--- config.mk ---
export PLATFORM = asap7
export DESIGN_NAME = accel_poll_sequencer_flat
export DESIGN_NICKNAME = d
export VERILOG_FILES = /design/src/rtl/accel_poll_sequencer_if.sv /design/src/rtl/accel_poll_sequencer.sv /design/src/flat_wrapper.sv
export SDC_FILE = /design/constraint.sdc
export NUM_CORES = 1
export LEC_CHECK = 0
export BUFFER_PORTS_ARGS = -buffer_cell BUFx2_ASAP7_75t_R
export CAP_MARGIN = 20
export CORE_MARGIN = 1.2
export CORE_UTILIZATION = 55
export CORNER = WC
export CTS_CLUSTER_SIZE = 30
export DETAILED_ROUTE_END_ITERATION = 12
export GPL_TIMING_DRIVEN = 1
export PLACE_DENSITY = 0.82
export SKIP_CTS_REPAIR_TIMING = 1
export SLEW_MARGIN = 20
export SYNTH_ARGS = -nofsm -noshare
export SYNTH_HDL_FRONTEND = slang
export SYNTH_SLANG_ARGS = --single-unit
--- constraint.sdc ---
# times in ps, capacitances in fF
create_clock -name clk -period 1044 [get_ports clk]
set_input_delay 104.4 -clock clk [delete_from_list [all_inputs] [get_ports clk]]
set_output_delay 104.4 -clock clk [all_outputs]
set_load 1 [all_outputs]
--- src/rtl/accel_poll_sequencer_if.sv ---
// Byte-level SPI master handshake: sequencer issues bytes (master), SPI engine executes them (slave).
interface accel_poll_sequencer_if;
  logic       spi_busy;
  logic       spi_done;
  logic [7:0] spi_rx_byte;
  logic       spi_start;
  logic [7:0] spi_tx_byte;
  logic       spi_hold;

  modport master (
    input  spi_busy, spi_done, spi_rx_byte,
    output spi_start, spi_tx_byte, spi_hold
  );

  modport slave (
    input  spi_start, spi_tx_byte, spi_hold,
    output spi_busy, spi_done, spi_rx_byte
  );
endinterface

--- src/rtl/accel_poll_sequencer.sv ---
// Accelerometer SPI sequencer: config write after reset, then periodic 7-byte burst read of X/Y/Z.
// sample_valid one cycle after the last byte; each byte waits for spi_busy low and then for spi_done.
module accel_poll_sequencer #(
  parameter int         POLL_DIV  = 1000,
  parameter logic [7:0] CFG_ADDR  = 8'h20,
  parameter logic [7:0] CFG_DATA  = 8'h47,
  parameter logic [7:0] DATA_ADDR = 8'h28
) (
  input  logic                          clk,
  input  logic                          reset,
  input  logic                          enable,
  input  logic                          reconfig,
  accel_poll_sequencer_if.master        spi,
  output logic [15:0]                   accel_x,
  output logic [15:0]                   accel_y,
  output logic [15:0]                   accel_z,
  output logic                          sample_valid,
  output logic                          cfg_done,
  output logic                          overrun
);

  localparam int             CW          = $clog2(POLL_DIV);
  localparam logic [CW-1:0]  CNT_MAX     = CW'(POLL_DIV - 1);
  localparam logic [7:0]     CFG_CMD     = {2'b00, CFG_ADDR[5:0]};
  localparam logic [7:0]     RD_CMD_BYTE = {2'b11, DATA_ADDR[5:0]};
  localparam logic [2:0]     LAST_IDX    = 3'd5;

  typedef enum logic [2:0] {CFG_ADDR_S, CFG_DATA_S, IDLE, RD_CMD, RD_BYTE, PUBLISH} state_t;

  state_t          state, state_nx;
  logic            wait_ph, wait_nx;
  logic [2:0]      idx, idx_nx;
  logic [CW-1:0]   cnt;
  logic            tick;
  logic            pend;
  logic [4:0][7:0] sb;

  logic       start_nx, hold_nx, issue_hold;
  logic [7:0] tx_nx, issue_byte;
  logic       sb_we, pub, cfg_set, cfg_clr, svc;

  assign tick = (cnt == CNT_MAX);

  always_ff @(posedge clk or posedge reset) begin
    if (reset) begin
      state   <= CFG_ADDR_S;
      wait_ph <= 1'b0;
      idx     <= 3'd0;
    end else begin
      state   <= state_nx;
      wait_ph <= wait_nx;
      idx     <= idx_nx;
    end
  end

  always_comb begin
    state_nx   = state;
    wait_nx    = wait_ph;
    idx_nx     = idx;
    start_nx   = 1'b0;
    tx_nx      = spi.spi_tx_byte;
    hold_nx    = spi.spi_hold;
    sb_we      = 1'b0;
    pub        = 1'b0;
    cfg_set    = 1'b0;
    cfg_clr    = 1'b0;
    svc        = 1'b0;
    issue_byte = 8'h00;
    issue_hold = 1'b0;

    case (state)
      CFG_ADDR_S: begin issue_byte = CFG_CMD;     issue_hold = 1'b1; end
      CFG_DATA_S: begin issue_byte = CFG_DATA;    issue_hold = 1'b0; end
      RD_CMD:     begin issue_byte = RD_CMD_BYTE; issue_hold = 1'b1; end
      RD_BYTE:    begin issue_byte = 8'h00;       issue_hold = (idx != LAST_IDX); end
      default:    ;
    endcase

    case (state)
      IDLE: begin
        if (reconfig || pend) begin
          svc      = 1'b1;
          cfg_clr  = 1'b1;
          state_nx = CFG_ADDR_S;
        end else if (tick && enable) begin
          state_nx = RD_CMD;
        end
      end
      PUBLISH: state_nx = IDLE;
      default: begin
        // ISSUE phase launches the byte; WAIT phase only reacts to spi_done
        if (!wait_ph) begin
          if (!spi.spi_busy) begin
            start_nx = 1'b1;
            tx_nx    = issue_byte;
            hold_nx  = issue_hold;
            wait_nx  = 1'b1;
          end
        end else if (spi.spi_done) begin
          wait_nx = 1'b0;
          case (state)
            CFG_ADDR_S: state_nx = CFG_DATA_S;
            CFG_DATA_S: begin state_nx = IDLE; cfg_set = 1'b1; end
            RD_CMD:     begin state_nx = RD_BYTE; idx_nx = 3'd0; end
            default: begin
              sb_we = 1'b1;
              if (idx == LAST_IDX) begin
                pub      = 1'b1;
                state_nx = PUBLISH;
              end else begin
                idx_nx = idx + 3'd1;
              end
            end
          endcase
        end
      end
    endcase
  end

  always_ff @(posedge clk or posedge reset) begin
    if (reset) begin
      cnt             <= '0;
      pend            <= 1'b0;
      cfg_done        <= 1'b0;
      overrun         <= 1'b0;
      spi.spi_start   <= 1'b0;
      spi.spi_tx_byte <= 8'h00;
      spi.spi_hold    <= 1'b0;
      sb              <= '0;
      accel_x         <= 16'h0000;
      accel_y         <= 16'h0000;
      accel_z         <= 16'h0000;
      sample_valid    <= 1'b0;
    end else begin
      cnt             <= tick ? '0 : cnt + 1'b1;
      spi.spi_start   <= start_nx;
      spi.spi_tx_byte <= tx_nx;
      spi.spi_hold    <= hold_nx;
      sample_valid    <= pub;

      if (svc)           pend <= 1'b0;
      else if (reconfig) pend <= 1'b1;

      if (cfg_clr)      cfg_done <= 1'b0;
      else if (cfg_set) cfg_done <= 1'b1;

      if (tick && state != IDLE) overrun <= 1'b1;

      if (sb_we && idx != LAST_IDX) sb[idx] <= spi.spi_rx_byte;

      // Z high byte comes straight off the wire so the strobe lands one cycle after the last spi_done
      if (pub) begin
        accel_x <= {sb[1], sb[0]};
        accel_y <= {sb[3], sb[2]};
        accel_z <= {spi.spi_rx_byte, sb[4]};
      end
    end
  end

endmodule

--- src/flat_wrapper.sv ---
// flat-port wrapper written by rule: the top's interface ports become plain ports
module accel_poll_sequencer_flat 
#(
  parameter int         POLL_DIV  = 1000,
  parameter logic [7:0] CFG_ADDR  = 8'h20,
  parameter logic [7:0] CFG_DATA  = 8'h47,
  parameter logic [7:0] DATA_ADDR = 8'h28
)
  (clk, reset, enable, reconfig, accel_x, accel_y, accel_z, sample_valid, cfg_done, overrun, spi_spi_busy, spi_spi_done, spi_spi_rx_byte, spi_spi_start, spi_spi_tx_byte, spi_spi_hold);
  accel_poll_sequencer_if spi_i ();
  input  logic clk;
  input  logic reset;
  input  logic enable;
  input  logic reconfig;
  output logic [15:0] accel_x;
  output logic [15:0] accel_y;
  output logic [15:0] accel_z;
  output logic sample_valid;
  output logic cfg_done;
  output logic overrun;
  input wire logic [$bits(spi_i.spi_busy)-1:0] spi_spi_busy;
  input wire logic [$bits(spi_i.spi_done)-1:0] spi_spi_done;
  input wire logic [$bits(spi_i.spi_rx_byte)-1:0] spi_spi_rx_byte;
  output wire logic [$bits(spi_i.spi_start)-1:0] spi_spi_start;
  output wire logic [$bits(spi_i.spi_tx_byte)-1:0] spi_spi_tx_byte;
  output wire logic [$bits(spi_i.spi_hold)-1:0] spi_spi_hold;
  assign spi_i.spi_busy = spi_spi_busy;
  assign spi_i.spi_done = spi_spi_done;
  assign spi_i.spi_rx_byte = spi_spi_rx_byte;
  assign spi_spi_start = spi_i.spi_start;
  assign spi_spi_tx_byte = spi_i.spi_tx_byte;
  assign spi_spi_hold = spi_i.spi_hold;
  accel_poll_sequencer #(.POLL_DIV(POLL_DIV), .CFG_ADDR(CFG_ADDR), .CFG_DATA(CFG_DATA), .DATA_ADDR(DATA_ADDR)) u_core (.clk(clk), .reset(reset), .enable(enable), .reconfig(reconfig), .spi(spi_i), .accel_x(accel_x), .accel_y(accel_y), .accel_z(accel_z), .sample_valid(sample_valid), .cfg_done(cfg_done), .overrun(overrun));
endmodule
==> metrics list, run 1 <==
- Required time at the endpoint of the critical path: 1129 ps
- Routed WL: 1400 microns
- The floorplan has 43 rows.
- Initial DRC Count: 89
- For this run, the number of Yosys warnings is 1.
* Area used by sequential logic in the layout: 43.6 sq um
- In this run the remaining antenna-violating nets after routing total 0.
- Number of antenna cells inserted: 0
* WL per Instance: 1.82 microns
- Number of levels in the clock H-tree: 4
- Number of I/O pins: 75
* Achievable clock frequency: 1610 MHz
- Setup repair after global routing left no endpoint under its margin.
* Worst Clk Skew: 7.83 ps
* Area of the core: 136 sq um
- Synth Instances: 490
* Count of TritonRoute iterations in the first routing pass: 4
* Final-stage net count: 687
* Maximum number of pins on one net before global-route repair: 61
- Across every metal layer, demand over resource in global routing totals 0.0905.
* Top-area cell type share of the netlist area: 0.572
* Port-buffer cells: 73
- The endpoint identified for the worst register-to-register timing path is u_core.accel_x[11]$_DFFE_PP0P_.
- Lkg Pwr: 0.882 uW
- Clk pin slew, worst setup/hold paths: 20 ps
- Ranked by total cell area, the synthesized netlist is headed by DFFASRHQNx1_ASAP7_75t_R, OA21x2_ASAP7_75t_R, AOI21x1_ASAP7_75t_R, NAND2x1_ASAP7_75t_R, AND3x1_ASAP7_75t_R.
- For this design the ratio of total power to cell area is 5140 nW/um^2.
* Setup TNS Final: 0 ps
* Number of maximum-capacitance violations: 0
* Via count: 4,985
- Transition time of the tightest slew-check pin: 238 ps
- Setup violations remaining at the end of the flow were counted as 0.
- M2 Wirelength: 436 microns
* Worst-Skew Late Latency: 122 ps
- In this run the tightest slew margin relative to its limit is 0.256.
- Of all nets on the critical path, the largest fanout is 13.
* Register-to-register setup slack: 424 ps
* DR vias/cell: 6.46
* CTS tree: built
- Max Root-Sink Buffers: 2
* Register area share after synthesis: 0.572
- Post-Syn Area: 76.2 sq um
* Worst Path Arrival: 705 ps
- For this run, design rule violations remaining after detail routing come to 0.
* Global-route wire length before repair: 2320 microns
- Counting distinct cell types in the post-synthesis netlist gives 30.
- Last weighted congestion value of the routability-driven placer: 0.559
- Category of the critical setup timing path: register to register
* Global route total overflow: 0
- Die Area: 201 sq um
* Crit start category: register
- Avg Cell Area, Syn: 0.155 sq um
* Hold Violations, Final: 0
* Fillers: 675
* Area added between synthesis and finish: 22.5%
- Hold Path Class: input pin to async pin
- The die is 14.2 microns wide.
* Worst hold margin: 33.3 ps
* Worst vdd rail ir drop: 2.28 mV
- CTS Buf Count: 17
- The routed design could run at a clock period as short as 620 ps.
- Area of combinational cells with multiple inputs: 26.7 sq um
- For the worst flop-to-flop path, the logic depth is 9.
- Clock tree synthesis found a total of 115 sinks.
* Effective utilization at floorplan: 0.560
* Library cell used as clock root buffer: BUFx4_ASAP7_75t_R
- M4 WL: 174 microns
* Outcome: finished, final reports clean
- Final Slew Violations: 0
- DP HPWL: 986 microns
* Cell taking the most area after synthesis: DFFASRHQNx1_ASAP7_75t_R
- In the finished design, the share of the clock period the worst path needs comes to 0.593.
* Die height: 14.2 microns
* Post-synthesis register bit count: 115
- Wire length on M3: 744 microns
* CP Capture Type: register
- Source of the worst register-to-register timing path: u_core.state[0]$_DFFE_PP0P_
* Vias in the first global route: 4,781
- Of the cells placed in the final design, the portion with a size suffix greater than 1 is 0.286.
==> cells by family (layout without fill, tap and decap cells) <==
logic type | count (synthesis) | count (layout) | synth area share
xor gates and xnor gates | 4 | 4 | 0.00842
AOI/OAI and AO/OA | 128 | 128 | 0.183
buffers and inverters | 105 | 187 | 0.0764
other | 2 | 116 | 0.00115
and+or+nand+nor | 136 | 136 | 0.159
DFF | 115 | 115 | 0.572
==> cells in the mapped netlist <==
library cell	number
OR4x1_ASAP7_75t_R	7
AND2x2_ASAP7_75t_R	9
BUFx4f_ASAP7_75t_R	1
OR3x1_ASAP7_75t_R	10
AO211x2_ASAP7_75t_R	1
AND3x2_ASAP7_75t_R	1
OA21x2_ASAP7_75t_R	55
TIEHIx1_ASAP7_75t_R	1
BUFx2_ASAP7_75t_R	19
OR3x2_ASAP7_75t_R	1
AO21x1_ASAP7_75t_R	16
AOI21x1_ASAP7_75t_R	42
OAI21x1_ASAP7_75t_R	6
BUFx3_ASAP7_75t_R	13
AOI221x1_ASAP7_75t_R	1
XOR2x2_ASAP7_75t_R	4
AO32x1_ASAP7_75t_R	2
NOR2x1_ASAP7_75t_R	4
TIELOx1_ASAP7_75t_R	1
OA211x2_ASAP7_75t_R	3
OR2x2_ASAP7_75t_R	1
AO22x1_ASAP7_75t_R	1
DFFASRHQNx1_ASAP7_75t_R	115
OA22x2_ASAP7_75t_R	1
NAND2x1_ASAP7_75t_R	52
AND2x4_ASAP7_75t_R	1
AND4x2_ASAP7_75t_R	1
AND3x1_ASAP7_75t_R	49
INVx2_ASAP7_75t_R	2
INVx1_ASAP7_75t_R	70
==> through the flow <==
step,utilization,setup slack [ps],instance area (sq um),total power (uW),instances
floorplan,-,396,81.2,319,604
global placement,0.637,386,86.7,349,734
detailed placement,0.642,375,87.3,357,738
CTS,0.684,368,93.0,481,770
global route,0.686,408,93.3,496,772
finish,0.686,424,93.3,479,772
==> placed cells by master, fill, tap and decap left out, drive strengths merged, types with 2 or more instances in the layout <==
master | synthesis | final
OR3 | 11 | 11
AND2 | 10 | 10
NOR2 | 4 | 4
OR4 | 7 | 7
OA211 | 3 | 3
OAI21 | 6 | 6
DFFASRHQN | 115 | 115
AO32 | 2 | 2
INV | 72 | 72
TIEHI | 1 | 115
AOI21 | 42 | 42
OA21 | 55 | 55
AO21 | 16 | 16
AND3 | 50 | 50
XOR2 | 4 | 4
BUF | 33 | 115
NAND2 | 52 | 52
==> power by group <==
| part | switching (uW) | internal, uW |
|---|---|---|
| clock | 38.3 | 85.0 |
| combinational | 74.9 | 83.4 |
| sequential | 32.0 | 165 |
| total | 145 | 333 |
==> flip-flops by register name, indices dropped and copies added, names as in the netlist <==
register and flops:
u_core.pend 1, u_core.idx 3, u_core.state 3, u_core.sb 40, u_core.spi.spi_hold 1, u_core.cnt 10
u_core.accel_y 16, u_core.sample_valid 1, u_core.cfg_done 1, u_core.overrun 1, u_core.wait_ph 1, u_core.spi.spi_tx_byte 4
u_core.accel_z 16, u_core.accel_x 16, u_core.spi.spi_start 1
==> metal layers <==
layer	vias up	global-route usage	share of wire
M7	-	0	0
M6	0	0	0
M5	0	0.0271	0.033
M4	59	0.0389	0.12
M3	354	0.190	0.53
M2	2731	0.187	0.31
M1	1841	-	-
==> cell type report <==
class,count,area share
flip-flops and latches,115,0.467
multi-input cells,268,0.286
repair buffers,83,0.0702
clock buffers,32,0.0608
tie cells,116,0.0544
inverters,72,0.0345
well taps,86,0.0269
==> worst max-delay path by stage <==
stage,from,to,slack (ps)
global route,u_core.state[0]$_DFFE_PP0P_,u_core.accel_x[11]$_DFFE_PP0P_,408
floorplan,reset,u_core.accel_x[0]$_DFFE_PP0P_,396
global placement,u_core.state[0]$_DFFE_PP0P_,u_core.accel_z[14]$_DFFE_PP0P_,386
finish,u_core.state[0]$_DFFE_PP0P_,u_core.accel_x[11]$_DFFE_PP0P_,424
detailed placement,u_core.state[0]$_DFFE_PP0P_,u_core.accel_z[11]$_DFFE_PP0P_,375
CTS,u_core.state[0]$_DFFE_PP0P_,u_core.accel_z[11]$_DFFE_PP0P_,368
==> critical path, stage by stage (launching register included) <==
cell and delay (ps):
DFFASRHQNx1_ASAP7_75t_R 117, INVx2_ASAP7_75t_R 49, NAND2x1_ASAP7_75t_R 40, AND4x2_ASAP7_75t_R 91
NAND2x1_ASAP7_75t_R 53, BUFx6f_ASAP7_75t_R 46, BUFx2_ASAP7_75t_R 63, BUFx6f_ASAP7_75t_R 55
BUFx6f_ASAP7_75t_R 39, AOI21x1_ASAP7_75t_R 20
No activity file was read; power rests on OpenSTA's default activity.
==> run 2: changes to the inputs <==
- ABC_AREA: unset -> 1
- CORE_UTILIZATION: 55 -> 53
- clock period: 1044 -> 540 ps (I/O delays scaled with it)
==> run 2 against run 1 <==
  * Via count increased by 4.9%
  * Register-to-register slack got worse by 390 ps
  * Clock skew decreased by 0.95 ps
  * Critical path depth unchanged
  * Synthesized cell count increased by 8.2%
  * Global-route usage decreased by 0.22 points
  * Clock power increased by 87%
  * Cell count increased by 9.6%
  * Highest routed layer unchanged
==> metrics list, run 2 <==
* Outcome: finished, final reports clean
* CTS tree: built
- The overall routed net length was 1480 microns (+5.5%).
- Area used by sequential logic in the layout: 43.6 sq um (unchanged)
* Worst Path Max Fanout: 58 (+45)
* Cell area power density: 9190 nW/um^2 (+79%)
- Setup TNS Final: 0 ps (unchanged)
- The number of buffers created by CTS came to 17 (unchanged).
- The iteration-0 DRC count of the detailed router came to 155 (+74%).
- The last weighted congestion value of the routability-driven placer was 0.548 (-1.9%).
- The worst setup path is launched from a register.
- Fillers: 729 (+8.0%)
- The netlist area before placement was 81.4 sq um (+6.8%).
* WL per Instance: 1.75 microns (-3.7%)
- The share of the synthesized area in the top cell type came to 0.536 (-0.0365).
* Transition time of the tightest slew-check pin: 181 ps (-57.1 ps)
- Overall global routing resource usage: 0.0883 (-0.00222)
* Largest register FFs: 40 (unchanged)
* Worst vdd rail ir drop: 2.91 mV (+28%)
* Count of TritonRoute iterations in the first routing pass: 4 (unchanged)
* Final setup violation count: 0 (unchanged)
* Die Area: 219 sq um (+9.0%)
- Final-stage net count: 759 (+10%)
* Cell area reported after detailed placement: 92.4 sq um (+5.8%)
- After synthesis, the cell types taking the most area are DFFASRHQNx1_ASAP7_75t_R, OAI21x1_ASAP7_75t_R, NOR2x1_ASAP7_75t_R, INVx1_ASAP7_75t_R, AO21x2_ASAP7_75t_R.
* Area of combinational cells with multiple inputs: 29.8 sq um (+12%)
- Cell taking the most area after synthesis: DFFASRHQNx1_ASAP7_75t_R
- The post-DP HPWL came to 1080 microns (+9.3%).
* Synth async-reset ratio: 1.00 (unchanged)
* Lkg Pwr: 0.982 uW (+11%)
* Final clock period utilization by the worst path: 0.934 (+0.341)
- Cell row count: 45 (+4.7%)
- X dimension of the die: 14.8 microns (+4.4%)
- Most flops, register: u_core.sb
- Minimum clock period: 504 ps (-115 ps)
* Port-buffer cells: 73 (unchanged)
* Library cell used as clock root buffer: BUFx4_ASAP7_75t_R
- Number of clock sinks seen by CTS: 115 (unchanged)
- Number of maximum-capacitance violations: 0 (unchanged)
- The ratio of cells with drive above 1 in the final layout is 0.267 (-0.0185).
* Final ANT Viol Nets: 0 (unchanged)
- The core box area is 150 sq um (+10%).
- DR vias/cell: 6.18 (-4.3%)
- CP Capture Type: register
* Cell area after layout: 99.8 sq um (+7.0%)
* Post-synthesis register bit count: 115 (unchanged)
- Maximum number of pins on one net before global-route repair: 82 (+34%)
- Hold Path Class: input pin to register
* Most used cells in the layout excluding fill and tap cells: DFFASRHQNx1_ASAP7_75t_R, TIEHIx1_ASAP7_75t_R, INVx1_ASAP7_75t_R
- The required time reported for the critical path endpoint came to 651 ps (-479 ps).
- Final Slew Violations: 0 (unchanged)
- Worst-Skew Late Latency: 123 ps (about the same)
- Max-slew headroom at the worst pin: 0.434 (+0.178)
- Hold Violations, Final: 0 (unchanged)
- The vertical die dimension is 14.8 microns (+4.4%).
- Achievable clock frequency: 1980 MHz (+23%)
- Avg Cell Area, Syn: 0.154 sq um (-1.2%)
* Worst Path Arrival: 615 ps (-90 ps)
- From synthesis to final layout, the design area changed by 22.7%.
- Setup repair after global routing left no endpoint under its margin.
* Vias in the first global route: 5,011 (+4.8%)
- The clock-pin slew on the worst setup and hold paths came to 20 ps (about the same).
* Global route total overflow: 0 (unchanged)
- Count of different cell masters after synthesis: 31 (+3.3%)
- Category of the critical setup timing path: register to register
* Top cells by count, synth: DFFASRHQNx1_ASAP7_75t_R, INVx1_ASAP7_75t_R, OAI21x1_ASAP7_75t_R
- The DRC violations left is 0 (unchanged).
* Global-route wire length before repair: 2430 microns (+4.5%)
- Synth Instances: 530 (+8.2%)
* Number of I/O pins: 75 (unchanged)
- Among all flip-flop cells after synthesis, the most frequent one is DFFASRHQNx1_ASAP7_75t_R.
- The number of buffers on the longest clock path is 2 (unchanged).
- Yosys Warn Count: 1 (unchanged)
- The initial cell density of the core was 0.544 (-0.0160).
- Most frequent cell after synthesis: DFFASRHQNx1_ASAP7_75t_R
- The H-tree depth was 4 (unchanged).
- The final clock skew is 6.89 ps (-0.948 ps).
* Via count: 5,230 (+4.9%)
- Register area share after synthesis: 0.536 (-0.0365)
- Number of antenna cells inserted: 0 (unchanged)
## run 2: cell types whose count changed after synthesis, sizes merged, moves of 39 or more
cell	change
AND3	-44
INV	+42
OAI21	+68
NOR2	+65
AO21	+39
OA21	-48
## run 2: worst paths after layout
check                                             from  slack [ps]                                     to  cells after the start
max in group asynchronous                        reset         406          u_core.accel_z[1]$_DFFE_PP0P_                      6
max                        u_core.state[2]$_DFFE_PP0P_          36          u_core.accel_x[5]$_DFFE_PP0P_                      9
min in group asynchronous                        reset          23  u_core.spi.spi_tx_byte[5]$_DFFE_PP0P_                      5
max reg2reg                u_core.state[2]$_DFFE_PP0P_          36          u_core.accel_x[5]$_DFFE_PP0P_                      9
min reg2reg                    u_core.cnt[0]$_DFF_PP0_          83                u_core.cnt[0]$_DFF_PP0_                      0
min                                 spi_spi_rx_byte[7]           3              u_core.sb[31]$_DFFE_PP0P_                      4
## run 2: power by group
group	leakage (uW)	switching [uW]	internal, uW	total [uW]
logic	0.626	191	144	335
clock network	0.107	74.4	155	230
registers	0.249	52.1	300	352
## run 2: logic make-up after synthesis
kind of cell,synth area share
AOI/OAI and AO/OA,0.192
xor gates and xnor gates,0.00591
buffers and inverters,0.0964
DFF,0.536
other,0.00108
and+or+nand+nor,0.169
## run 2: metal layers
layer / GRT usage / vias up / wire, microns
M7: 0 / - / 0
M6: 0 / 0 / 0
M5: 0.0336 / 0 / 54
M4: 0.0334 / 68 / 163
M3: 0.178 / 327 / 754
M2: 0.189 / 2879 / 508
M1: - / 1956 / -
## run 2: critical path, stage by stage (launching register included)
cell and delay, ps:
DFFASRHQNx1_ASAP7_75t_R 112, INVx2_ASAP7_75t_R 42, NOR2x1_ASAP7_75t_R 36, NAND2x1_ASAP7_75t_R 37, NAND2x2_ASAP7_75t_R 41, INVx2_ASAP7_75t_R 21
NAND2x2_ASAP7_75t_R 20, BUFx6f_ASAP7_75t_R 66, NOR2x1_ASAP7_75t_R 40, AO21x2_ASAP7_75t_R 44
## run 2: per-stage QoR
step | std cells | total power, uW | worst slack, ps | utilization | hold slack, ps
floorplan | 644 | 609 | 74.9 | - | 67.0
global placement | 795 | 681 | 60.7 | 0.618 | 82.0
detailed placement | 795 | 689 | 53.2 | 0.618 | 83.2
CTS | 825 | 919 | 46.7 | 0.654 | -25.2
global route | 846 | 954 | 14.5 | 0.667 | 0.192
finish | 846 | 918 | 35.7 | 0.667 | 3.49
## run 2: final cells by class
| class | count | share of cell area |
|---|---|---|
| Timing Repair Buffer | 103 | 0.0822 |
| Inverter | 114 | 0.0514 |
| Sequential cell | 115 | 0.437 |
| Clock inverter | 1 | 0.000730 |
| Clock buffer | 29 | 0.0529 |
| Multi-Input combinational cell | 278 | 0.299 |
| Tie cell | 116 | 0.0508 |
| Tap cell | 90 | 0.0263 |
==> run 3: changes to the inputs <==
- SETUP_SLACK_MARGIN: unset -> 40.0
==> run 3 against run 2 <==
  * Total power is 0.43% higher
  * Wire length is 0.34% higher
  * Sequential share of layout area is 0.17 points lower
  * Critical endpoint unchanged
  * Largest cell class unchanged
==> metrics list, run 3 (synthesis results as in run 2) <==
* Cell-internal power: 603 uW (+0.53%)
- Startpoint of the worst hold path: spi_spi_rx_byte[7]
- Worst Path Arrival: 570 ps (-45 ps)
- The required time reported for the critical path endpoint is 629 ps (-22 ps).
* Switching share of total power: 0.345 (-0.000654)
- The x dimension of the die came to 14.8 microns (unchanged).
- Sequential group share of total power: 0.382 (-0.002)
- Global-route wire length before repair: 2430 microns (unchanged)
- Most flops, register: u_core.sb
- Cell area reported after detailed placement: 92.4 sq um (unchanged)
- The number of nets with antenna violations after routing was 0 (unchanged).
* Worst-Skew Late Latency: 122 ps (about the same)
* Worst-case setup margin in the final layout: 59.0 ps (+23.3 ps)
- The power per cell area was 9200 nW/um^2 (about the same).
- The worst hold path terminates at u_core.sb[31]$_DFFE_PP0P_.
* Max Root-Sink Buffers: 2 (unchanged)
- The path class of the tightest hold or removal check is input pin to register.
- Number of I/O pins: 75 (unchanged)
- STA classifies the critical path startpoint as a register.
- Number of maximum-capacitance violations: 0 (unchanged)
* Source of the worst register-to-register timing path: u_core.state[0]$_DFFE_PP0P_
- Hold Violations, Final: 0 (unchanged)
- Area added between synthesis and finish: 23.2%
- The library cells used most frequently in the layout, excluding fill and tap cells, are DFFASRHQNx1_ASAP7_75t_R, TIEHIx1_ASAP7_75t_R, INVx1_ASAP7_75t_R.
- Residual DRC: 0 (unchanged)
- Buf+Inv Stages, Crit Path: 2 (-1)
* Largest register FFs: 40 (unchanged)
- Dpl ws: 53.2 ps (unchanged)
- Final Slew Violations: 0 (unchanged)
- Count of TritonRoute iterations in the first routing pass: 4 (unchanged)
- Worst hold margin: 4.44 ps (+0.946 ps)
- The wire length per cell came to 1.75 microns (-0.25%).
- Register-to-register setup slack: 59 ps (+23 ps)
* Fillers: 726 (-0.41%)
- The number of sinks on the clock net is 115 (unchanged).
- CTS Buf Count: 17 (unchanged)
* Via count: 5,204 (-0.50%)
- The number of vias per cell came to 6.12 (-1.1%).
- Worst Path Max Fanout: 58 (unchanged)
- Number of antenna cells inserted: 0 (unchanged)
- Outcome: finished, final reports clean
* Area of combinational cells with multiple inputs: 29.8 sq um (unchanged)
- The worst setup path is captured at a register.
- Initial DRC Count: 161 (+3.9%)
- Maximum number of pins on one net before global-route repair: 82 (unchanged)
- Global route total overflow: 0 (unchanged)
- The endpoint identified for the worst register-to-register timing path is u_core.accel_x[5]$_DFFE_PP0P_.
- The post-route standard cell area excluding fillers is 100 sq um (+0.39%).
- The area enclosed by the die boundary was 219 sq um (unchanged).
- Transition time of the tightest slew-check pin: 182 ps (+0.608 ps)
- The post-DP HPWL is 1080 microns (unchanged).
- The share of the core filled with cells in the final layout was 0.670 (+0.00263).
* Area used by sequential logic in the layout: 43.6 sq um (unchanged)
- Fraction of layout instances using a drive strength above 1: 0.272 (+0.00481)
* Cell with the biggest individual delay on the critical path: DFFASRHQNx1_ASAP7_75t_R
* Final setup violation count: 0 (unchanged)
- Clk pin slew, worst setup/hold paths: 20 ps (about the same)
- The leakage power of the design came to 0.987 uW (+0.53%).
* Unrepaired setup endpoints after global routing: no
* Wire length on M3: 759 microns (+0.66%)
* Proportion of power drawn by the clock network: 0.249 (about the same)
- The maximum cell stage delay along the critical path came to 93 ps (-19 ps).
* Library cell used as clock root buffer: BUFx4_ASAP7_75t_R
* Count of cells along the worst register-to-register path: 8 (-1)
* Achievable clock frequency: 2080 MHz (+4.8%)
- The share of total power in combinational logic is 0.369 (+0.003).
- The number of port buffers was 73 (unchanged).
- Cell row count: 45 (unchanged)
* Vias in the first global route: 5,011 (unchanged)
- Worst Clk Skew: 6.67 ps (-0.214 ps)
- The part of the cycle the worst path needs came to 0.891 (-0.0432).
- Crit path max-delay family: simple AND/OR/NAND/NOR gates
* Setup TNS Final: 0 ps (unchanged)
- Last weighted congestion value of the routability-driven placer: 0.548 (unchanged)
* Area of the core: 150 sq um (unchanged)
- The post-layout minimum cycle time came to 481 ps (-23.3 ps).
* Overall global routing resource usage: 0.0883 (unchanged)
- The detailed-routed wire length on M4 is 168 microns (+3.1%).
* Sequence of cells on the critical path: BUFx2 > NAND2x1 > NAND2x1 > NOR2x1 > NAND2x2 > BUFx8 > NOR2x1 > AO21x2
- The net switching power came to 318 uW (+0.24%).
- The tightest slew margin relative to the limit came to 0.433 (-0.00190).
* Category of the critical setup timing path: register to register
* Final-stage net count: 764 (+0.66%)
- The vertical die dimension is 14.8 microns (unchanged).
- M2 Wirelength: 503 microns (-0.98%)
* Min-Delay Path Depth: 4 (unchanged)
* CTS tree: built
* Effective utilization at floorplan: 0.544 (unchanged)
- The peak ir drop on the vdd network came to 2.90 mV (-0.41%).
- Number of levels in the clock H-tree: 4 (unchanged)
- The overall routed net length is 1490 microns (+0.34%).
==> run 3: cell types whose count changed in the layout (fill, tap and decap cells not counted), sizes merged <==
| cell | before | now |
|---|---|---|
| BUF | 132 | 137 |
==> run 3: per-stage QoR <==
step | std cells | total power (uW)
finish | 851 | 921
global route | 851 | 959
CTS | 825 | 919
detailed placement | 795 | 689
global placement | 795 | 681
floorplan | 644 | 609
==> run 3: layer usage <==
| metal | vias to the layer above | track usage | share of wire |
|---|---|---|---|
| M7 | - | 0 | 0 |
| M6 | 0 | 0 | 0 |
| M5 | 0 | 0.0336 | 0.036 |
| M4 | 60 | 0.0334 | 0.11 |
| M3 | 333 | 0.178 | 0.51 |
| M2 | 2845 | 0.189 | 0.34 |
| M1 | 1966 | - | - |
==> run 3: power by group through the flow <==
| stage | Combinational, uW | Clock (uW) | Sequential [uW] |
|---|---|---|---|
| 3_3_place_gp | 326 | 0 | 354 |
| 2_1_floorplan | 262 | 0 | 346 |
| 6_report | 340 | 229 | 352 |
| 3_5_place_dp | 333 | 0 | 356 |
| 5_1_grt | 363 | 240 | 357 |
| 4_1_cts | 335 | 231 | 353 |
==> run 3: layout make-up <==
type,instances,area share
well taps,90,0.0262
inverters,114,0.0512
tie cells,116,0.0506
repair buffers,108,0.0858
clock inverters,1,0.000727
multi-input cells,278,0.298
flip-flops and latches,115,0.435
clock buffers,29,0.0527
==> run 3: worst max path at each step <==
| stage | start | to | slack [ps] | cells after the start |
|---|---|---|---|---|
| 2_1_floorplan | u_core.idx[2]$_DFFE_PP0P_ | u_core.accel_x[15]$_DFFE_PP0P_ | 75 | 9 |
| 3_3_place_gp | u_core.state[2]$_DFFE_PP0P_ | u_core.accel_y[2]$_DFFE_PP0P_ | 61 | 9 |
| 3_5_place_dp | u_core.state[2]$_DFFE_PP0P_ | u_core.accel_y[2]$_DFFE_PP0P_ | 53 | 9 |
| 4_1_cts | u_core.state[2]$_DFFE_PP0P_ | u_core.accel_y[2]$_DFFE_PP0P_ | 47 | 9 |
| 5_1_grt | u_core.state[1]$_DFFE_PP0P_ | u_core.sb[32]$_DFFE_PP0P_ | 42 | 7 |
| 6_report | u_core.state[0]$_DFFE_PP0P_ | u_core.accel_x[5]$_DFFE_PP0P_ | 59 | 8 |
==> run 3: worst min-delay path: stages <==
cell and delay, ps:
BUFx2_ASAP7_75t_R 24, BUFx2_ASAP7_75t_R 32, NAND3x1_ASAP7_75t_R 23, OAI21x1_ASAP7_75t_R 14
